File: src/rtl/gray_rx_decoder.sv
// Receive-side Gray-count checker: two-stage Gray-to-binary decode and +1 step
// verification, with a small lock FSM and a saturating step-error counter.
module gray_rx_decoder #(
    parameter int CBITS     = 9,
    parameter int ERR_LIMIT = 3,
    parameter int RELOCK    = 2
) (
    input  logic             clk,
    input  logic             rst,
    input  logic [CBITS-1:0] gray_in,
    input  logic             gray_vld,
    output logic [CBITS-1:0] bin_out,
    output logic             bin_vld,
    output logic             zero_seen,
    output logic             wrap,
    output logic             step_err,
    output logic             hold,
    output logic             locked,
    output logic [7:0]       err_cnt
);

    localparam int EW = $clog2(ERR_LIMIT + 1);
    localparam int GW = $clog2(RELOCK + 1);
    localparam logic [EW-1:0]    ELIM_M1 = EW'(ERR_LIMIT - 1);
    localparam logic [GW-1:0]    GLIM_M1 = GW'(RELOCK - 1);
    localparam logic [CBITS-1:0] ONE     = CBITS'(1);
    localparam logic [CBITS-1:0] MAXV    = '1;

    typedef enum logic [1:0] {
        IDLE  = 2'd0,
        TRACK = 2'd1,
        LOST  = 2'd2
    } state_t;

    state_t           state_reg, state_next;
    logic [CBITS-1:0] g_q_reg;
    logic             v1_reg;
    logic [CBITS-1:0] prev_reg;
    logic [EW-1:0]    ecnt_reg, ecnt_next;
    logic [GW-1:0]    gcnt_reg, gcnt_next;
    logic [CBITS-1:0] b;
    logic [CBITS-1:0] delta;
    logic             zero_next, wrap_next, err_next, hold_next;
    logic [7:0]       err_cnt_next;

    // Each binary bit is the XOR of all Gray bits at and above it.
    generate
        for (genvar gi = 0; gi < CBITS; gi++) begin : g_decode
            assign b[gi] = ^g_q_reg[CBITS-1:gi];
        end
    endgenerate

    // Modular difference; unsigned wrap makes 2^CBITS-1 -> 0 a +1 step.
    assign delta = b - prev_reg;

    always_comb begin
        state_next = state_reg;
        ecnt_next  = ecnt_reg;
        gcnt_next  = gcnt_reg;
        zero_next  = 1'b0;
        wrap_next  = 1'b0;
        err_next   = 1'b0;
        hold_next  = 1'b0;
        if (v1_reg) begin
            zero_next = (b == '0);
            case (state_reg)
                IDLE: begin
                    state_next = TRACK;
                end
                TRACK: begin
                    if (delta == ONE) begin
                        ecnt_next = '0;
                        wrap_next = (prev_reg == MAXV);
                    end else if (delta == '0) begin
                        hold_next = 1'b1;
                    end else begin
                        err_next = 1'b1;
                        if (ecnt_reg == ELIM_M1) begin
                            state_next = LOST;
                            ecnt_next  = '0;
                            gcnt_next  = '0;
                        end else begin
                            ecnt_next = ecnt_reg + 1'b1;
                        end
                    end
                end
                LOST: begin
                    if (delta == ONE) begin
                        wrap_next = (prev_reg == MAXV);
                        if (gcnt_reg == GLIM_M1) begin
                            state_next = TRACK;
                            gcnt_next  = '0;
                            ecnt_next  = '0;
                        end else begin
                            gcnt_next = gcnt_reg + 1'b1;
                        end
                    end else if (delta == '0) begin
                        hold_next = 1'b1;
                    end else begin
                        err_next  = 1'b1;
                        gcnt_next = '0;
                    end
                end
                default: begin
                    state_next = IDLE;
                    ecnt_next  = '0;
                    gcnt_next  = '0;
                end
            endcase
        end
    end

    assign err_cnt_next = (err_next && (err_cnt != 8'hFF)) ? err_cnt + 8'd1 : err_cnt;

    always_ff @(posedge clk or posedge rst) begin
        if (rst) begin
            state_reg <= IDLE;
            g_q_reg   <= '0;
            v1_reg    <= 1'b0;
            prev_reg  <= '0;
            ecnt_reg  <= '0;
            gcnt_reg  <= '0;
            bin_out   <= '0;
            bin_vld   <= 1'b0;
            zero_seen <= 1'b0;
            wrap      <= 1'b0;
            step_err  <= 1'b0;
            hold      <= 1'b0;
            locked    <= 1'b0;
            err_cnt   <= '0;
        end else begin
            v1_reg <= gray_vld;
            if (gray_vld) begin
                g_q_reg <= gray_in;
            end
            if (v1_reg) begin
                bin_out  <= b;
                prev_reg <= b;
            end
            bin_vld   <= v1_reg;
            zero_seen <= zero_next;
            wrap      <= wrap_next;
            step_err  <= err_next;
            hold      <= hold_next;
            state_reg <= state_next;
            ecnt_reg  <= ecnt_next;
            gcnt_reg  <= gcnt_next;
            locked    <= (state_next == TRACK);
            err_cnt   <= err_cnt_next;
        end
    end

endmodule

File: config.mk
export PLATFORM = asap7
export DESIGN_NAME = gray_rx_decoder
export DESIGN_NICKNAME = d
export VERILOG_FILES = /design/src/rtl/gray_rx_decoder.sv
export SDC_FILE = /design/constraint.sdc
export NUM_CORES = 1
export LEC_CHECK = 0
export ABC_AREA = 0
export BUFFER_PORTS_ARGS = -buffer_cell BUFx2_ASAP7_75t_R
export CAP_MARGIN = 10
export CORE_MARGIN = 1.5
export CORE_UTILIZATION = 55
export CORNER = WC
export CTS_BUF_LIST = BUFx8_ASAP7_75t_R
export DETAILED_ROUTE_END_ITERATION = 10
export PLACE_DENSITY = 0.78
export SETUP_SLACK_MARGIN = 15.0
export SYNTH_ARGS = -nofsm -noshare
export SYNTH_HDL_FRONTEND = slang
export SYNTH_SLANG_ARGS = --single-unit
export TNS_END_PERCENT = 20
File: constraint.sdc
# times in ps, capacitances in fF
create_clock -name clk -period 2040 [get_ports clk]
set_input_delay 408 -clock clk [delete_from_list [all_inputs] [get_ports clk]]
set_output_delay 408 -clock clk [all_outputs]
set_load 2 [all_outputs]
# == Yosys cells after proc, flatten, opt, wreduce, memory -nomap -nowiden ==
# Index checks and enable logic that the tools add are counted.
# classes
add_sub_neg,4
eq_ne,15
mux,32
bitwise,1
reduce_logical,15
# op_table
operator,n
two-way mux 2 bit,17
zero test 9 bit,2
case mux 2 bit (3 select lines),3
two-way mux 1 bit,12
inequality test 2 bit (second input constant),5
equality test 9 x 1 -> 1 bit (second input constant),1
equality test 9 bit (second input constant),1
parity 9 bit,1
subtractor 9 bit,1
adder 8 x 1 -> 8 bit (second input constant),1
inequality test 8 bit (second input constant),1
parity 8 bit,1
parity 7 bit,1
equality test 2 x 1 -> 1 bit (second input constant),3
inequality test 3 bit (second input constant),2
AND reduction 6 bit,1
parity 6 bit,1
AND reduction 5 bit,1
parity 5 bit,1
adder 2 x 1 -> 2 bit (second input constant),2
equality test 2 bit (second input constant),2
parity 4 bit,1
parity 3 bit,1
zero test 2 bit,1
4 further kinds,4
# word_totals
regBits,39
in_bits,12
out_inout_bits,23
word_cells,80

# == Longest topological paths before layout ==
# Gate-level depths: netlist (run 1).
# depth
depth_word,8
mapped_depth,15
mapped_depth_nobuf,14

# == Worst setup path before layout (run 1) ==
# Ideal clock, no wire load.
# synth_path
path_type,register to register
start,reg g_q_reg[8]
end,reg err_cnt[3]
setup_time_ps,38.1
t_arrival_ps,856.3
t_required_ps,2001.9
path_slack_ps,1145.6
stages_incl_launch_ff,16
path_buffers,1
period_less_slack_ps,894.4
cell_sequence,DFFASRHQNx1 -> XOR2x2 -> XNOR2x2 -> XNOR2x1 -> XOR2x2 -> NOR2x1 -> FAx1 -> MAJx2 -> MAJx2 -> XNOR2x2 -> AND4x2 -> AND5x2 -> AO21x1 -> BUFx6f -> OR5x1 -> XNOR2x1
# synth_between
elab_chain_len,8
elab_cells_between_ends,16
classes_between,add/sub (1); eq/ne (1); mux (4); reduce/logical (10)
# synth_lines
element,line,source
start: declaration,36,logic [CBITS-1:0] g_q_reg;
start signal: assignment,134,g_q_reg <= gray_in;
"parity 9 bit, or another cell as far along",49,assign b[gi] = ^g_q_reg[CBITS-1:gi];
subtractor 9 bit *,54,assign delta = b - prev_reg;
zero test 9 bit,"74, 97",
two-way mux 1 bit,"74, 97",
two-way mux 1 bit *,71,if (delta == ONE) begin
two-way mux 1 bit *,--,
two-way mux 1 bit *,64,if (v1_reg) begin
logical AND 1 bit *,113,assign err_cnt_next = (err_next && (err_cnt != 8'hFF)) ? err_cnt + 8'd1 : err_cnt;
end signal: assignment,149,err_cnt <= err_cnt_next;
end: declaration,19,output logic [7:0] err_cnt
# Mark *: on every way between the ends. The rest lies on a longest branch, timed or not.
# A chain may end at the register's enable or synchronous reset.

# == Final worst setup path (run 1) ==
# Same ends and word-level chain as after synthesis.

==> impl_metrics.env, run 1 <==
export IMPL_grt_first_pass_wirelength_um=1020
export IMPL_core_um2=63.8
export IMPL_powerDensity_nw_per_um2=2250
export IMPL_timing_critical_path_cells="XOR2x2 -> XNOR2x2 -> XNOR2x1 -> XOR2x2 -> NOR2x1 -> FAx1 -> MAJx2 -> MAJx2 -> XNOR2x2 -> AND4x2 -> AND5x2 -> AO21x1 -> OR5x1 -> XNOR2x1"
export IMPL_overflow=0
export IMPL_critical_path_reg2reg_startpoint="g_q_reg[8]"
export IMPL_num_nets_final=334
export IMPL_num_vias=2312
export IMPL_timing_setup_critical_path_class="flip-flop to flip-flop"
export IMPL_timing_clock_skew_ps=3.19
export IMPL_register_area_um2=14.8
export IMPL_syn2layout_area_growth_pct=16.8
export IMPL_crit_path_max_incr_delay_ps=123
export IMPL_seq_area_frac_synth_pct=40.2
export IMPL_cts_sinks=39
export IMPL_diodes=0
export IMPL_path_buf_inv=0
export IMPL_grt_setup_unrepaired="no"
export IMPL_count_of_cells_along_the_worst_hold_path=1
export IMPL_initial_utilization_pct=57.6
export IMPL_timing_final_setup_violations=0
export IMPL_timing_max_cap_violations=0
export IMPL_slew_headroom_pct=19.4
export IMPL_synthesis_area_um2=36.8
export IMPL_clock_fmax_mhz=1040
export IMPL_via_count_of_the_first_global_routing_pass=2133
export IMPL_totalNegativeSetupSlack_ps=0
export IMPL_route_detailed_drc=0
export IMPL_antenna_left=0
export IMPL_ys_seq_elements=39
export IMPL_vias_per_cell=6.08
export IMPL_place_detailed_hpwl_um=465
export IMPL_whs_endpoint="err_cnt[6]"
export IMPL_htreeDepth=2
export IMPL_synthCells=252
export IMPL_routedWlPerCell_um=1.56
export IMPL_wirelength_m2_um=238
export IMPL_routed_wl_m4_um=50
export IMPL_synth_area_leader_cell="DFFASRHQNx1_ASAP7_75t_R"
export IMPL_grtUsageTotal_pct=6.21
export IMPL_worstSetupEndpointType="flip-flop"
export IMPL_use_m4_pct=2.32
export IMPL_finalCritPeriodShare_pct=47.0
export IMPL_drive_gt1_share_pct=38.2
export IMPL_status="complete, no violations"
export IMPL_synthTopCellsByArea="DFFASRHQNx1_ASAP7_75t_R (40%), XNOR2x2_ASAP7_75t_R (10%), OA21x2_ASAP7_75t_R (6.4%)"
export IMPL_worst_slew_pin_tran_ps=258
export IMPL_worstSkewPairLatency_ps=67
export IMPL_tritoncts="built"
export IMPL_multi_input_comb_area_um2=19.3
export IMPL_arrival_time_worst_endpoint_ps=997
export IMPL_placement_setup_worst_slack_ps=1087
export IMPL_clockBufferDepth=2
export IMPL_crit_required_ps=2078
export IMPL_grt_peak_use_layer="M2"
export IMPL_netlist_cell_type_count=37
export IMPL_dr_pass1_iters=3
export IMPL_drt_iter0_drc=82
export IMPL_vdd_ir_drop_max_mv=0.739
export IMPL_terminus_of_the_critical_flop_to_flop_path="err_cnt[3]"
export IMPL_place_gp_congestion=0.532
export IMPL_fraction_of_synthesized_cell_area_taken_by_the_top_area_cell_type_pct=40.2
export IMPL_hold_path_startpoint="err_cnt[6]"
export IMPL_ff2ff_path_depth=14
export IMPL_clock_pin_slew_worst_setup_and_hold_paths_ps=23
export IMPL_grtUsagem3_pct=12.1
export IMPL_cts_root_buffer="BUFx8_ASAP7_75t_R"
export IMPL_setup_slack_reg_to_reg_ps=1082
export IMPL_finalWirelength_um=593
export IMPL_detailroute_wirelength_m3_um=289
export IMPL_maximum_number_of_pins_on_one_net_before_global_route_repair=40
export IMPL_die_x_um=11.2
export IMPL_critPathLaunchType="flip-flop"
export IMPL_finalCriticalPeriod_ps=958
export IMPL_ys_warnings_count=1
export IMPL_use_m2_pct=14.2
export IMPL_cts_repair_resized=0
export IMPL_cpMaxStageDelayCell="DFFASRHQNx1_ASAP7_75t_R"
export IMPL_postSynthAreaPerCell_um2=0.146
export IMPL_hold_class="flip-flop to flip-flop"
export IMPL_maxSlewViolCount=0
export IMPL_ios=35
export IMPL_cp_top_family="XOR/XNOR gates"
export IMPL_fp_dieArea_um2=125
export IMPL_numPortBuffers=34
export IMPL_timing_critical_path_fanout_max=9
export IMPL_row_count=29
export IMPL_cts_hold_repair_buffers=0
export IMPL_finalHoldViolCount=0
export IMPL_power_leakage_nw=384
export IMPL_finish_utilization_pct=67.3
export IMPL_setup_buffers_after_cts=0
export IMPL_numCtsBuffers=5
export IMPL_fillers=351
export IMPL_final_setup_worst_slack_ps=1082
export IMPL_die_y_um=11.2
[stage by stage]
step	instance area, um^2	power [mW]	hold slack (ps)	cells
2_1_floorplan	38.4	0.0757	84.4	290
3_3_place_gp	41.8	0.0824	88.8	372
3_5_place_dp	41.8	0.0830	88.6	372
4_1_cts	42.9	0.0973	88.6	380
5_1_grt	42.9	0.101	91.7	380
6_report	42.9	0.0968	88.0	380
[cell families (layout without fill, tap and decap cells)]
kind of cell,count (synthesis),after routing,share of synthesized area (%)
compound gates,53,53,16.9
fa+ha+maj,5,5,1.98
flops,39,39,40.2
simple gates,68,68,17.7
other cells,1,39,0.119
xor+xnor,36,36,16.0
buf+inv,50,82,7.06
[layout by cell type, fill, tap and decap left out, drive strengths merged]
cell type  instances
AOI211             1
OR2                2
DFFASRHQN         39
AO221              3
NAND3              1
INV               42
OA211              4
OAI22              1
OR4                7
AOI22              1
OR5                1
OA22               1
AO31               2
AND3               6
AO22               2
BUF               40
NOR2               6
XNOR2             30
FA                 1
AND2               8
OR3                9
AND5               1
OA31               1
TIEHI             39
AND4               6
AOI21              1
OAI21              5
AO21               8
MAJ                4
XOR2               6
OA21              23
NAND2             21
[area by class of cell]
type | count | area share, %
inverters | 40 | 4.11
clock buffers | 6 | 2.44
flip-flops and latches | 39 | 34.4
multi-input cells | 162 | 45.0
tie cells | 39 | 3.97
well taps | 58 | 3.94
repair buffers | 34 | 5.77
clock inverters | 2 | 0.306
[per-layer routing]
| metal | part of all wire, % | vias up |
|---|---|---|
| M1 | - | 915 |
| M2 | 40 | 1283 |
| M3 | 49 | 95 |
| M4 | 8.4 | 19 |
| M5 | 2.5 | 0 |
| M6 | 0 | 0 |
| M7 | 0 | - |
[worst reg2reg max path, stage by stage (launching register included)]
cell and delay [ps]:
DFFASRHQNx1_ASAP7_75t_R 123, XOR2x2_ASAP7_75t_R 86, XNOR2x2_ASAP7_75t_R 65, XNOR2x1_ASAP7_75t_R 58, XOR2x2_ASAP7_75t_R 77, NOR2x1_ASAP7_75t_R 27
FAx1_ASAP7_75t_R 62, MAJx2_ASAP7_75t_R 58, MAJx2_ASAP7_75t_R 40, XNOR2x2_ASAP7_75t_R 35, AND4x2_ASAP7_75t_R 51, AND5x2_ASAP7_75t_R 77
AO21x1_ASAP7_75t_R 76, OR5x1_ASAP7_75t_R 62, XNOR2x1_ASAP7_75t_R 34
[power breakdown]
part | internal [mW] | switching, mW | total, mW
Clock | 0.00806 | 0.00608 | 0.0142
Combinational | 0.0297 | 0.0250 | 0.0550
Sequential | 0.0215 | 0.00609 | 0.0277
[synthesized netlist by cell type]
cell	instances
INVx1_ASAP7_75t_R	40
DFFASRHQNx1_ASAP7_75t_R	39
OA21x2_ASAP7_75t_R	23
XNOR2x2_ASAP7_75t_R	23
NAND2x1_ASAP7_75t_R	21
OR3x1_ASAP7_75t_R	9
AND2x2_ASAP7_75t_R	8
AO21x1_ASAP7_75t_R	8
BUFx2_ASAP7_75t_R	8
XNOR2x1_ASAP7_75t_R	7
AND3x1_ASAP7_75t_R	6
NOR2x1_ASAP7_75t_R	6
XOR2x2_ASAP7_75t_R	6
OAI21x1_ASAP7_75t_R	5
AND4x1_ASAP7_75t_R	4
MAJx2_ASAP7_75t_R	4
OA211x2_ASAP7_75t_R	4
OR4x1_ASAP7_75t_R	4
AO221x1_ASAP7_75t_R	3
OR4x2_ASAP7_75t_R	3
AND4x2_ASAP7_75t_R	2
AO22x1_ASAP7_75t_R	2
AO31x2_ASAP7_75t_R	2
OR2x2_ASAP7_75t_R	2
AND5x2_ASAP7_75t_R	1
AOI211x1_ASAP7_75t_R	1
AOI21x1_ASAP7_75t_R	1
AOI22x1_ASAP7_75t_R	1
BUFx5_ASAP7_75t_R	1
BUFx6f_ASAP7_75t_R	1
FAx1_ASAP7_75t_R	1
NAND3x1_ASAP7_75t_R	1
OA22x2_ASAP7_75t_R	1
OA31x2_ASAP7_75t_R	1
OAI22x1_ASAP7_75t_R	1
OR5x1_ASAP7_75t_R	1
TIEHIx1_ASAP7_75t_R	1
[how the worst max path moves through the flow]
| stage | startpoint | end | slack (ps) | cells past startpoint |
|---|---|---|---|---|
| floorplan | g_q_reg[8] | err_cnt[3] | 1146 | 15 |
| global placement | g_q_reg[8] | err_cnt[3] | 1106 | 14 |
| detailed placement | g_q_reg[8] | err_cnt[3] | 1087 | 14 |
| CTS | g_q_reg[8] | err_cnt[3] | 1087 | 14 |
| global route | g_q_reg[8] | err_cnt[3] | 1058 | 14 |
| finish | g_q_reg[8] | err_cnt[3] | 1082 | 14 |
No activity file was read; power rests on OpenSTA's default activity.
==> run 2, diff against run 1 <==
Settings changed: ABC_AREA 0 to 1, PLACE_DENSITY 0.78 to 0.8.
Clock period 2040 ps to 830 ps, I/O delays scaled along.
==> impl_metrics.env, run 2 <==
export IMPL_critical_path_reg2reg_startpoint="g_q_reg[8]"
export IMPL_syn2layout_area_growth_pct=17.9
export IMPL_timing_setup_critical_path_class="flip-flop to flip-flop"
export IMPL_fillers=417
export IMPL_hold_class="flip-flop to flip-flop"
export IMPL_cts_root_buffer="BUFx8_ASAP7_75t_R"
export IMPL_routedWlPerCell_um=1.61
export IMPL_wirelength_m2_um=313
export IMPL_worstSetupEndpointType="flip-flop"
export IMPL_grt_peak_use_layer="M2"
export IMPL_finish_utilization_pct=67.2
export IMPL_row_count=33
export IMPL_seq_area_frac_synth_pct=31.9
export IMPL_worstSkewPairLatency_ps=69
export IMPL_clock_pin_slew_worst_setup_and_hold_paths_ps=26
export IMPL_timing_critical_path_cells="XNOR2x2 -> XOR2x2 -> NAND2x1 -> NAND2x1 -> INVx1 -> FAx1 -> INVx1 -> OAI21x1 -> XOR2x2 -> OAI21x1 -> NOR3x1 -> OAI21x1 -> AND3x2 -> BUFx3 -> OAI21x1"
export IMPL_timing_clock_skew_ps=3.47
export IMPL_power_leakage_nw=487
export IMPL_crit_path_max_incr_delay_ps=115
export IMPL_vias_per_cell=6.19
export IMPL_finalCritPeriodShare_pct=94.9
export IMPL_fp_dieArea_um2=148
export IMPL_crit_top_cell="OAI21x1_ASAP7_75t_R"
export IMPL_place_detailed_hpwl_um=689
export IMPL_terminus_of_the_critical_flop_to_flop_path="err_cnt[5]"
export IMPL_ios=35
export IMPL_overflow=0
export IMPL_finalCriticalPeriod_ps=787
export IMPL_synthTopCellsByArea="DFFASRHQNx1_ASAP7_75t_R (32%), XOR2x2_ASAP7_75t_R (10%), NOR2x1_ASAP7_75t_R (9.1%)"
export IMPL_path_buf_inv=3
export IMPL_vdd_ir_drop_max_mv=1.46
export IMPL_ff2ff_path_depth=15
export IMPL_timing_max_cap_violations=0
export IMPL_core_um2=81.3
export IMPL_synthCells=357
export IMPL_use_m4_pct=1.91
export IMPL_critPathLaunchType="flip-flop"
export IMPL_finalHoldViolCount=0
export IMPL_timing_final_setup_violations=0
export IMPL_crit_required_ps=891
export IMPL_drive_gt1_share_pct=26.1
export IMPL_totalNegativeSetupSlack_ps=0
export IMPL_timing_critical_path_fanout_max=6
export IMPL_worst_slew_pin_tran_ps=260
export IMPL_cpMaxStageDelayCell="DFFASRHQNx1_ASAP7_75t_R"
export IMPL_htreeDepth=2
export IMPL_die_y_um=12.2
export IMPL_clock_fmax_mhz=1270
export IMPL_whs_endpoint="gcnt_reg[1]"
export IMPL_place_gp_congestion=0.585
export IMPL_initial_utilization_pct=57.0
export IMPL_synth_area_leader_cell="DFFASRHQNx1_ASAP7_75t_R"
export IMPL_layout_common_cells="INVx1_ASAP7_75t_R (58), BUFx2_ASAP7_75t_R (52), NOR2x1_ASAP7_75t_R (47)"
export IMPL_count_of_cells_along_the_worst_hold_path=1
export IMPL_cts_hold_repair_buffers=0
export IMPL_clockBufferDepth=2
export IMPL_cts_sinks=39
export IMPL_grtUsagem3_pct=14.2
export IMPL_layout_cells_most_common="INVx1_ASAP7_75t_R"
export IMPL_grt_setup_unrepaired="no"
export IMPL_drt_iter0_drc=92
export IMPL_die_x_um=12.2
export IMPL_detailroute_wirelength_m3_um=424
export IMPL_post_synth_top_count_cell="INVx1_ASAP7_75t_R"
export IMPL_postSynthAreaPerCell_um2=0.130
export IMPL_setup_slack_reg_to_reg_ps=43
export IMPL_synth_commonest_cells="INVx1_ASAP7_75t_R (61), NOR2x1_ASAP7_75t_R (48), DFFASRHQNx1_ASAP7_75t_R (39), NAND2x1_ASAP7_75t_R (35), OAI21x1_ASAP7_75t_R (32)"
export IMPL_use_m2_pct=16.2
export IMPL_powerDensity_nw_per_um2=4840
export IMPL_maximum_number_of_pins_on_one_net_before_global_route_repair=40
export IMPL_numPortBuffers=34
export IMPL_fraction_of_synthesized_cell_area_taken_by_the_top_area_cell_type_pct=31.9
export IMPL_antenna_left=0
export IMPL_numCtsBuffers=5
export IMPL_ys_seq_elements=39
export IMPL_tritoncts="built"
export IMPL_grtUsageTotal_pct=6.94
export IMPL_finalWirelength_um=828
export IMPL_status="complete, no violations"
export IMPL_dr_pass1_iters=4
export IMPL_synthesis_area_um2=46.4
export IMPL_via_count_of_the_first_global_routing_pass=2854
export IMPL_num_vias=3187
export IMPL_slew_headroom_pct=18.6
export IMPL_routed_wl_m4_um=74
export IMPL_ys_warnings_count=1
export IMPL_num_nets_final=461
export IMPL_synth_flop_cell="DFFASRHQNx1_ASAP7_75t_R"
export IMPL_diodes=0
export IMPL_maxSlewViolCount=0
export IMPL_arrival_time_worst_endpoint_ps=849
export IMPL_grt_first_pass_wirelength_um=1370
export IMPL_hold_path_startpoint="gcnt_reg[1]"
export IMPL_synthArstFlopShare_pct=100
export IMPL_cp_top_family="XOR/XNOR gates"
export IMPL_netlist_cell_type_count=26
export IMPL_route_detailed_drc=0
==> run 2: cell count changes in the layout (fill, tap and decap cells not counted), sizes merged, moves of 15 or more <==
cell   change
OAI21     +27
XOR2      +24
NAND3     +15
XNOR2     -26
INV       +23
AOI21     +26
NOR2      +44
OA21      -22
NAND2     +17
BUF       +19
==> run 2: power breakdown <==
part | internal [mW] | switching, mW | leakage [nW]
Combinational | 0.0688 | 0.102 | 379
Sequential | 0.0474 | 0.0105 | 86.9
Clock | 0.0178 | 0.0173 | 21.0
Total | 0.134 | 0.130 | 487
==> run 2: cell type report <==
| type | instances | area [um^2] | share of cell area [%] |
|---|---|---|---|
| clock inverter | 3 | 0.496 | 0.907 |
| tie | 39 | 1.71 | 3.12 |
| multi-input combinational | 246 | 28.0 | 51.3 |
| inverter | 63 | 2.84 | 5.20 |
| sequential | 39 | 14.8 | 27.0 |
| timing repair buffer | 54 | 4.02 | 7.36 |
| clock buffer | 5 | 0.875 | 1.60 |
| tap | 66 | 1.92 | 3.52 |
==> run 2: routing by layer <==
| layer | part of all wire, % | vias to the layer above |
|---|---|---|
| M1 | - | 1259 |
| M2 | 38 | 1740 |
| M3 | 51 | 165 |
| M4 | 8.9 | 23 |
| M5 | 1.8 | 0 |
| M6 | 0 | 0 |
| M7 | 0 | - |
==> run 2: repair_timing <==
item | CTS | global route
hold endpoints to repair | 0 | 0
gates cloned | 0 | 0
setup endpoints to repair | 2 | 13
pin swaps | 0 | 6
resized for setup | 0 | 5
setup buffers | 0 | 9
==> run 2: worst max path at each step <==
| stage | endpoint | from | depth (start not counted) | slack (ps) |
|---|---|---|---|---|
| 2_1_floorplan | err_cnt[0] | g_q_reg[8] | 16 | 57 |
| 3_3_place_gp | err_cnt[4] | g_q_reg[8] | 16 | 37 |
| 3_5_place_dp | ecnt_reg[0] | g_q_reg[8] | 18 | 13 |
| 4_1_cts | ecnt_reg[0] | g_q_reg[8] | 18 | 12 |
| 5_1_grt | err_cnt[5] | g_q_reg[8] | 15 | 17 |
| 6_report | err_cnt[5] | g_q_reg[8] | 15 | 43 |
==> run 2: cell families after synthesis <==
family	share of synthesized area, %
other	0.0943
buffers and inverters	7.76
AO/OA/AOI/OAI	19.4
flip-flops	31.9
XOR/XNOR	11.8
AND/OR/NAND/NOR	28.6
adder cells (fa/ha/maj)	0.440
==> run 2: per-stage QoR <==
step | setup slack [ps] | power [mW] | hold WS (ps) | instances | area [um^2]
2_1_floorplan | 57.0 | 0.205 | 76.8 | 395 | 48.0
3_3_place_gp | 37.0 | 0.225 | 81.3 | 498 | 52.5
3_5_place_dp | 13.2 | 0.227 | 80.5 | 498 | 52.5
4_1_cts | 11.5 | 0.262 | 82.0 | 506 | 53.8
5_1_grt | 17.0 | 0.275 | 86.1 | 515 | 54.7
6_report | 42.7 | 0.265 | 82.4 | 515 | 54.7
==> run 3, diff against run 2 <==
Settings changed: CORE_UTILIZATION 55 to 60, PLACE_DENSITY 0.8 to 0.82.
Clock period 830 ps to 875 ps, I/O delays scaled along.
==> impl_metrics.env, run 3 (synthesis results as in run 2) <==
export IMPL_status="complete, no violations"
export IMPL_cts_root_buffer="BUFx8_ASAP7_75t_R"
export IMPL_crit_top_cell="XOR2x2_ASAP7_75t_R"
export IMPL_worst_slew_pin_tran_ps=262
export IMPL_finalWirelength_um=809
export IMPL_timing_final_setup_violations=0
export IMPL_clock_pin_slew_worst_setup_and_hold_paths_ps=26
export IMPL_worstSkewPairLatency_ps=69
export IMPL_cts_hold_repair_buffers=0
export IMPL_highest_signal_layer="M5"
export IMPL_place_detailed_hpwl_um=661
export IMPL_grtUsageTotal_pct=7.51
export IMPL_row_count=32
export IMPL_htreeDepth=2
export IMPL_numPortBuffers=34
export IMPL_detailroute_wirelength_m3_um=416
export IMPL_timing_critical_path_cells="XOR2x2 -> XOR2x2 -> NAND2x1 -> NAND2x1 -> INVx1 -> FAx1 -> BUFx3 -> XOR2x2 -> NOR2x1 -> NAND3x1 -> NOR3x1 -> OAI21x1 -> AND3x2 -> XOR2x1"
export IMPL_grt_first_pass_wirelength_um=1370
export IMPL_totalNegativeSetupSlack_ps=0
export IMPL_fin_hold_ws_ps=82.8
export IMPL_initial_utilization_pct=61.4
export IMPL_vias_per_cell=6.21
export IMPL_maximum_number_of_pins_on_one_net_before_global_route_repair=40
export IMPL_finalCritPeriodShare_pct=94.1
export IMPL_numCtsBuffers=5
export IMPL_layout_cells_most_common="INVx1_ASAP7_75t_R"
export IMPL_maxSlewViolCount=0
export IMPL_die_x_um=11.8
export IMPL_total_power_uw=247
export IMPL_num_vias=3107
export IMPL_overflow=0
export IMPL_num_nets_final=448
export IMPL_p_sw_share_pct=49.3
export IMPL_grt_setup_unrepaired="no"
export IMPL_via_count_of_the_first_global_routing_pass=2986
export IMPL_drt_iter0_drc=76
export IMPL_slew_headroom_pct=18.3
export IMPL_critPathLaunchType="flip-flop"
export IMPL_place_gp_congestion=0.578
export IMPL_route_detailed_drc=0
export IMPL_timing_max_cap_violations=0
export IMPL_powerDensity_nw_per_um2=4620
export IMPL_tritoncts="built"
export IMPL_antenna_left=0
export IMPL_p_switching_uw=122
export IMPL_power_combinational_fraction_pct=64.3
export IMPL_syn2layout_area_growth_pct=15.4
export IMPL_dr_pass1_iters=3
export IMPL_finalHoldViolCount=0
export IMPL_power_share_clock_pct=13.3
export IMPL_crit_path_max_incr_delay_ps=124
export IMPL_power_leakage_nw=468
export IMPL_drive_gt1_share_pct=23.2
export IMPL_cts_sinks=39
export IMPL_fp_dieArea_um2=139
export IMPL_arrival_time_worst_endpoint_ps=865
export IMPL_timing_clock_skew_ps=3.87
export IMPL_core_um2=75.6
export IMPL_die_y_um=11.8
export IMPL_wirelength_m2_um=307
export IMPL_vdd_ir_drop_max_mv=1.42
export IMPL_cpMaxStageDelayCell="DFFASRHQNx1_ASAP7_75t_R"
export IMPL_path_buf_inv=2
export IMPL_layout_common_cells="INVx1_ASAP7_75t_R (60), NOR2x1_ASAP7_75t_R (48), BUFx2_ASAP7_75t_R (40)"
export IMPL_ios=35
export IMPL_non_filler_cells_final=500
export IMPL_routed_wl_m4_um=74
export IMPL_routedWlPerCell_um=1.62
export IMPL_finish_utilization_pct=70.8
export IMPL_cp_top_family="simple AND/OR/NAND/NOR gates"
export IMPL_crit_required_ps=916
export IMPL_worstSetupEndpointType="flip-flop"
export IMPL_diodes=0
export IMPL_timing_critical_path_fanout_max=7
export IMPL_clock_fmax_mhz=1210
export IMPL_hold_class="flip-flop to flip-flop"
export IMPL_cellInternalPower_uw=125
export IMPL_clockBufferDepth=2
export IMPL_placedCellCount=489
export IMPL_timing_setup_critical_path_class="flip-flop to flip-flop"
export IMPL_sequential_share_of_power_pct=22.4
export IMPL_finalCriticalPeriod_ps=824
==> run 3: worst paths after layout <==
| check | startpoint | depth (start not counted) | slack (ps) | endpoint |
|---|---|---|---|---|
| worst max-delay path | g_q_reg[8] | 14 | 51 | err_cnt[0] |
| worst min-delay path | err_cnt[2] | 1 | 83 | err_cnt[2] |
| worst max register to register | g_q_reg[8] | 14 | 51 | err_cnt[0] |
| worst min register to register | err_cnt[2] | 1 | 83 | err_cnt[2] |
| max in group asynchronous | rst | 2 | 650 | zero_seen |
| min in group asynchronous | rst | 2 | 173 | err_cnt[1] |
==> run 3: power groups by stage <==
stage	clock network, mW	logic, mW	registers (mW)
final	0.0329	0.159	0.0553
after CTS	0.0335	0.158	0.0553
after global routing	0.0347	0.167	0.0561
after detailed placement	0	0.158	0.0560
after global placement	0	0.155	0.0558
after floorplan	0	0.140	0.0539
==> run 3: worst reg2reg max path, delay by kind of cell, from the launching register on <==
family                   cells  stage delay (ps)
AND/OR/NAND/NOR              6              269
buffers and inverters        2               76
adder cells (fa/ha/maj)      1               42
XOR/XNOR                     4              242
AO/OA/AOI/OAI                1               43
flip-flops                   1              124
==> run 3: what timing repair did <==
item                                    CTS  global route
gates resized for setup                   0             1
setup buffers                             0             3
endpoints found under the setup margin    0            13
==> run 3: area by class of cell <==
cell class | instances | area [um^2]
Clock inverter | 3 | 0.496
Fill cell | 404 | 22.1
Tap cell | 64 | 1.87
Inverter | 63 | 2.81
Timing Repair Buffer | 41 | 3.00
Clock buffer | 5 | 0.875
Sequential cell | 39 | 14.8
Tie cell | 39 | 1.71
Multi-Input combinational cell | 246 | 28.0
==> run 3: layer usage <==
| layer | track usage, % | vias to the layer above |
|---|---|---|
| M1 | - | 1233 |
| M2 | 17.0 | 1718 |
| M3 | 16.0 | 134 |
| M4 | 2.17 | 22 |
| M5 | 1.25 | 0 |
| M6 | 0 | 0 |
| M7 | 0 | - |
==> run 3: through the flow <==
step / setup slack [ps] / area, um^2
CTS: 19.5 / 53.3
global route: 20.8 / 53.5
floorplan: 102 / 48.0
finish: 51.3 / 53.5
global placement: 46.7 / 51.9
detailed placement: 20.5 / 51.9
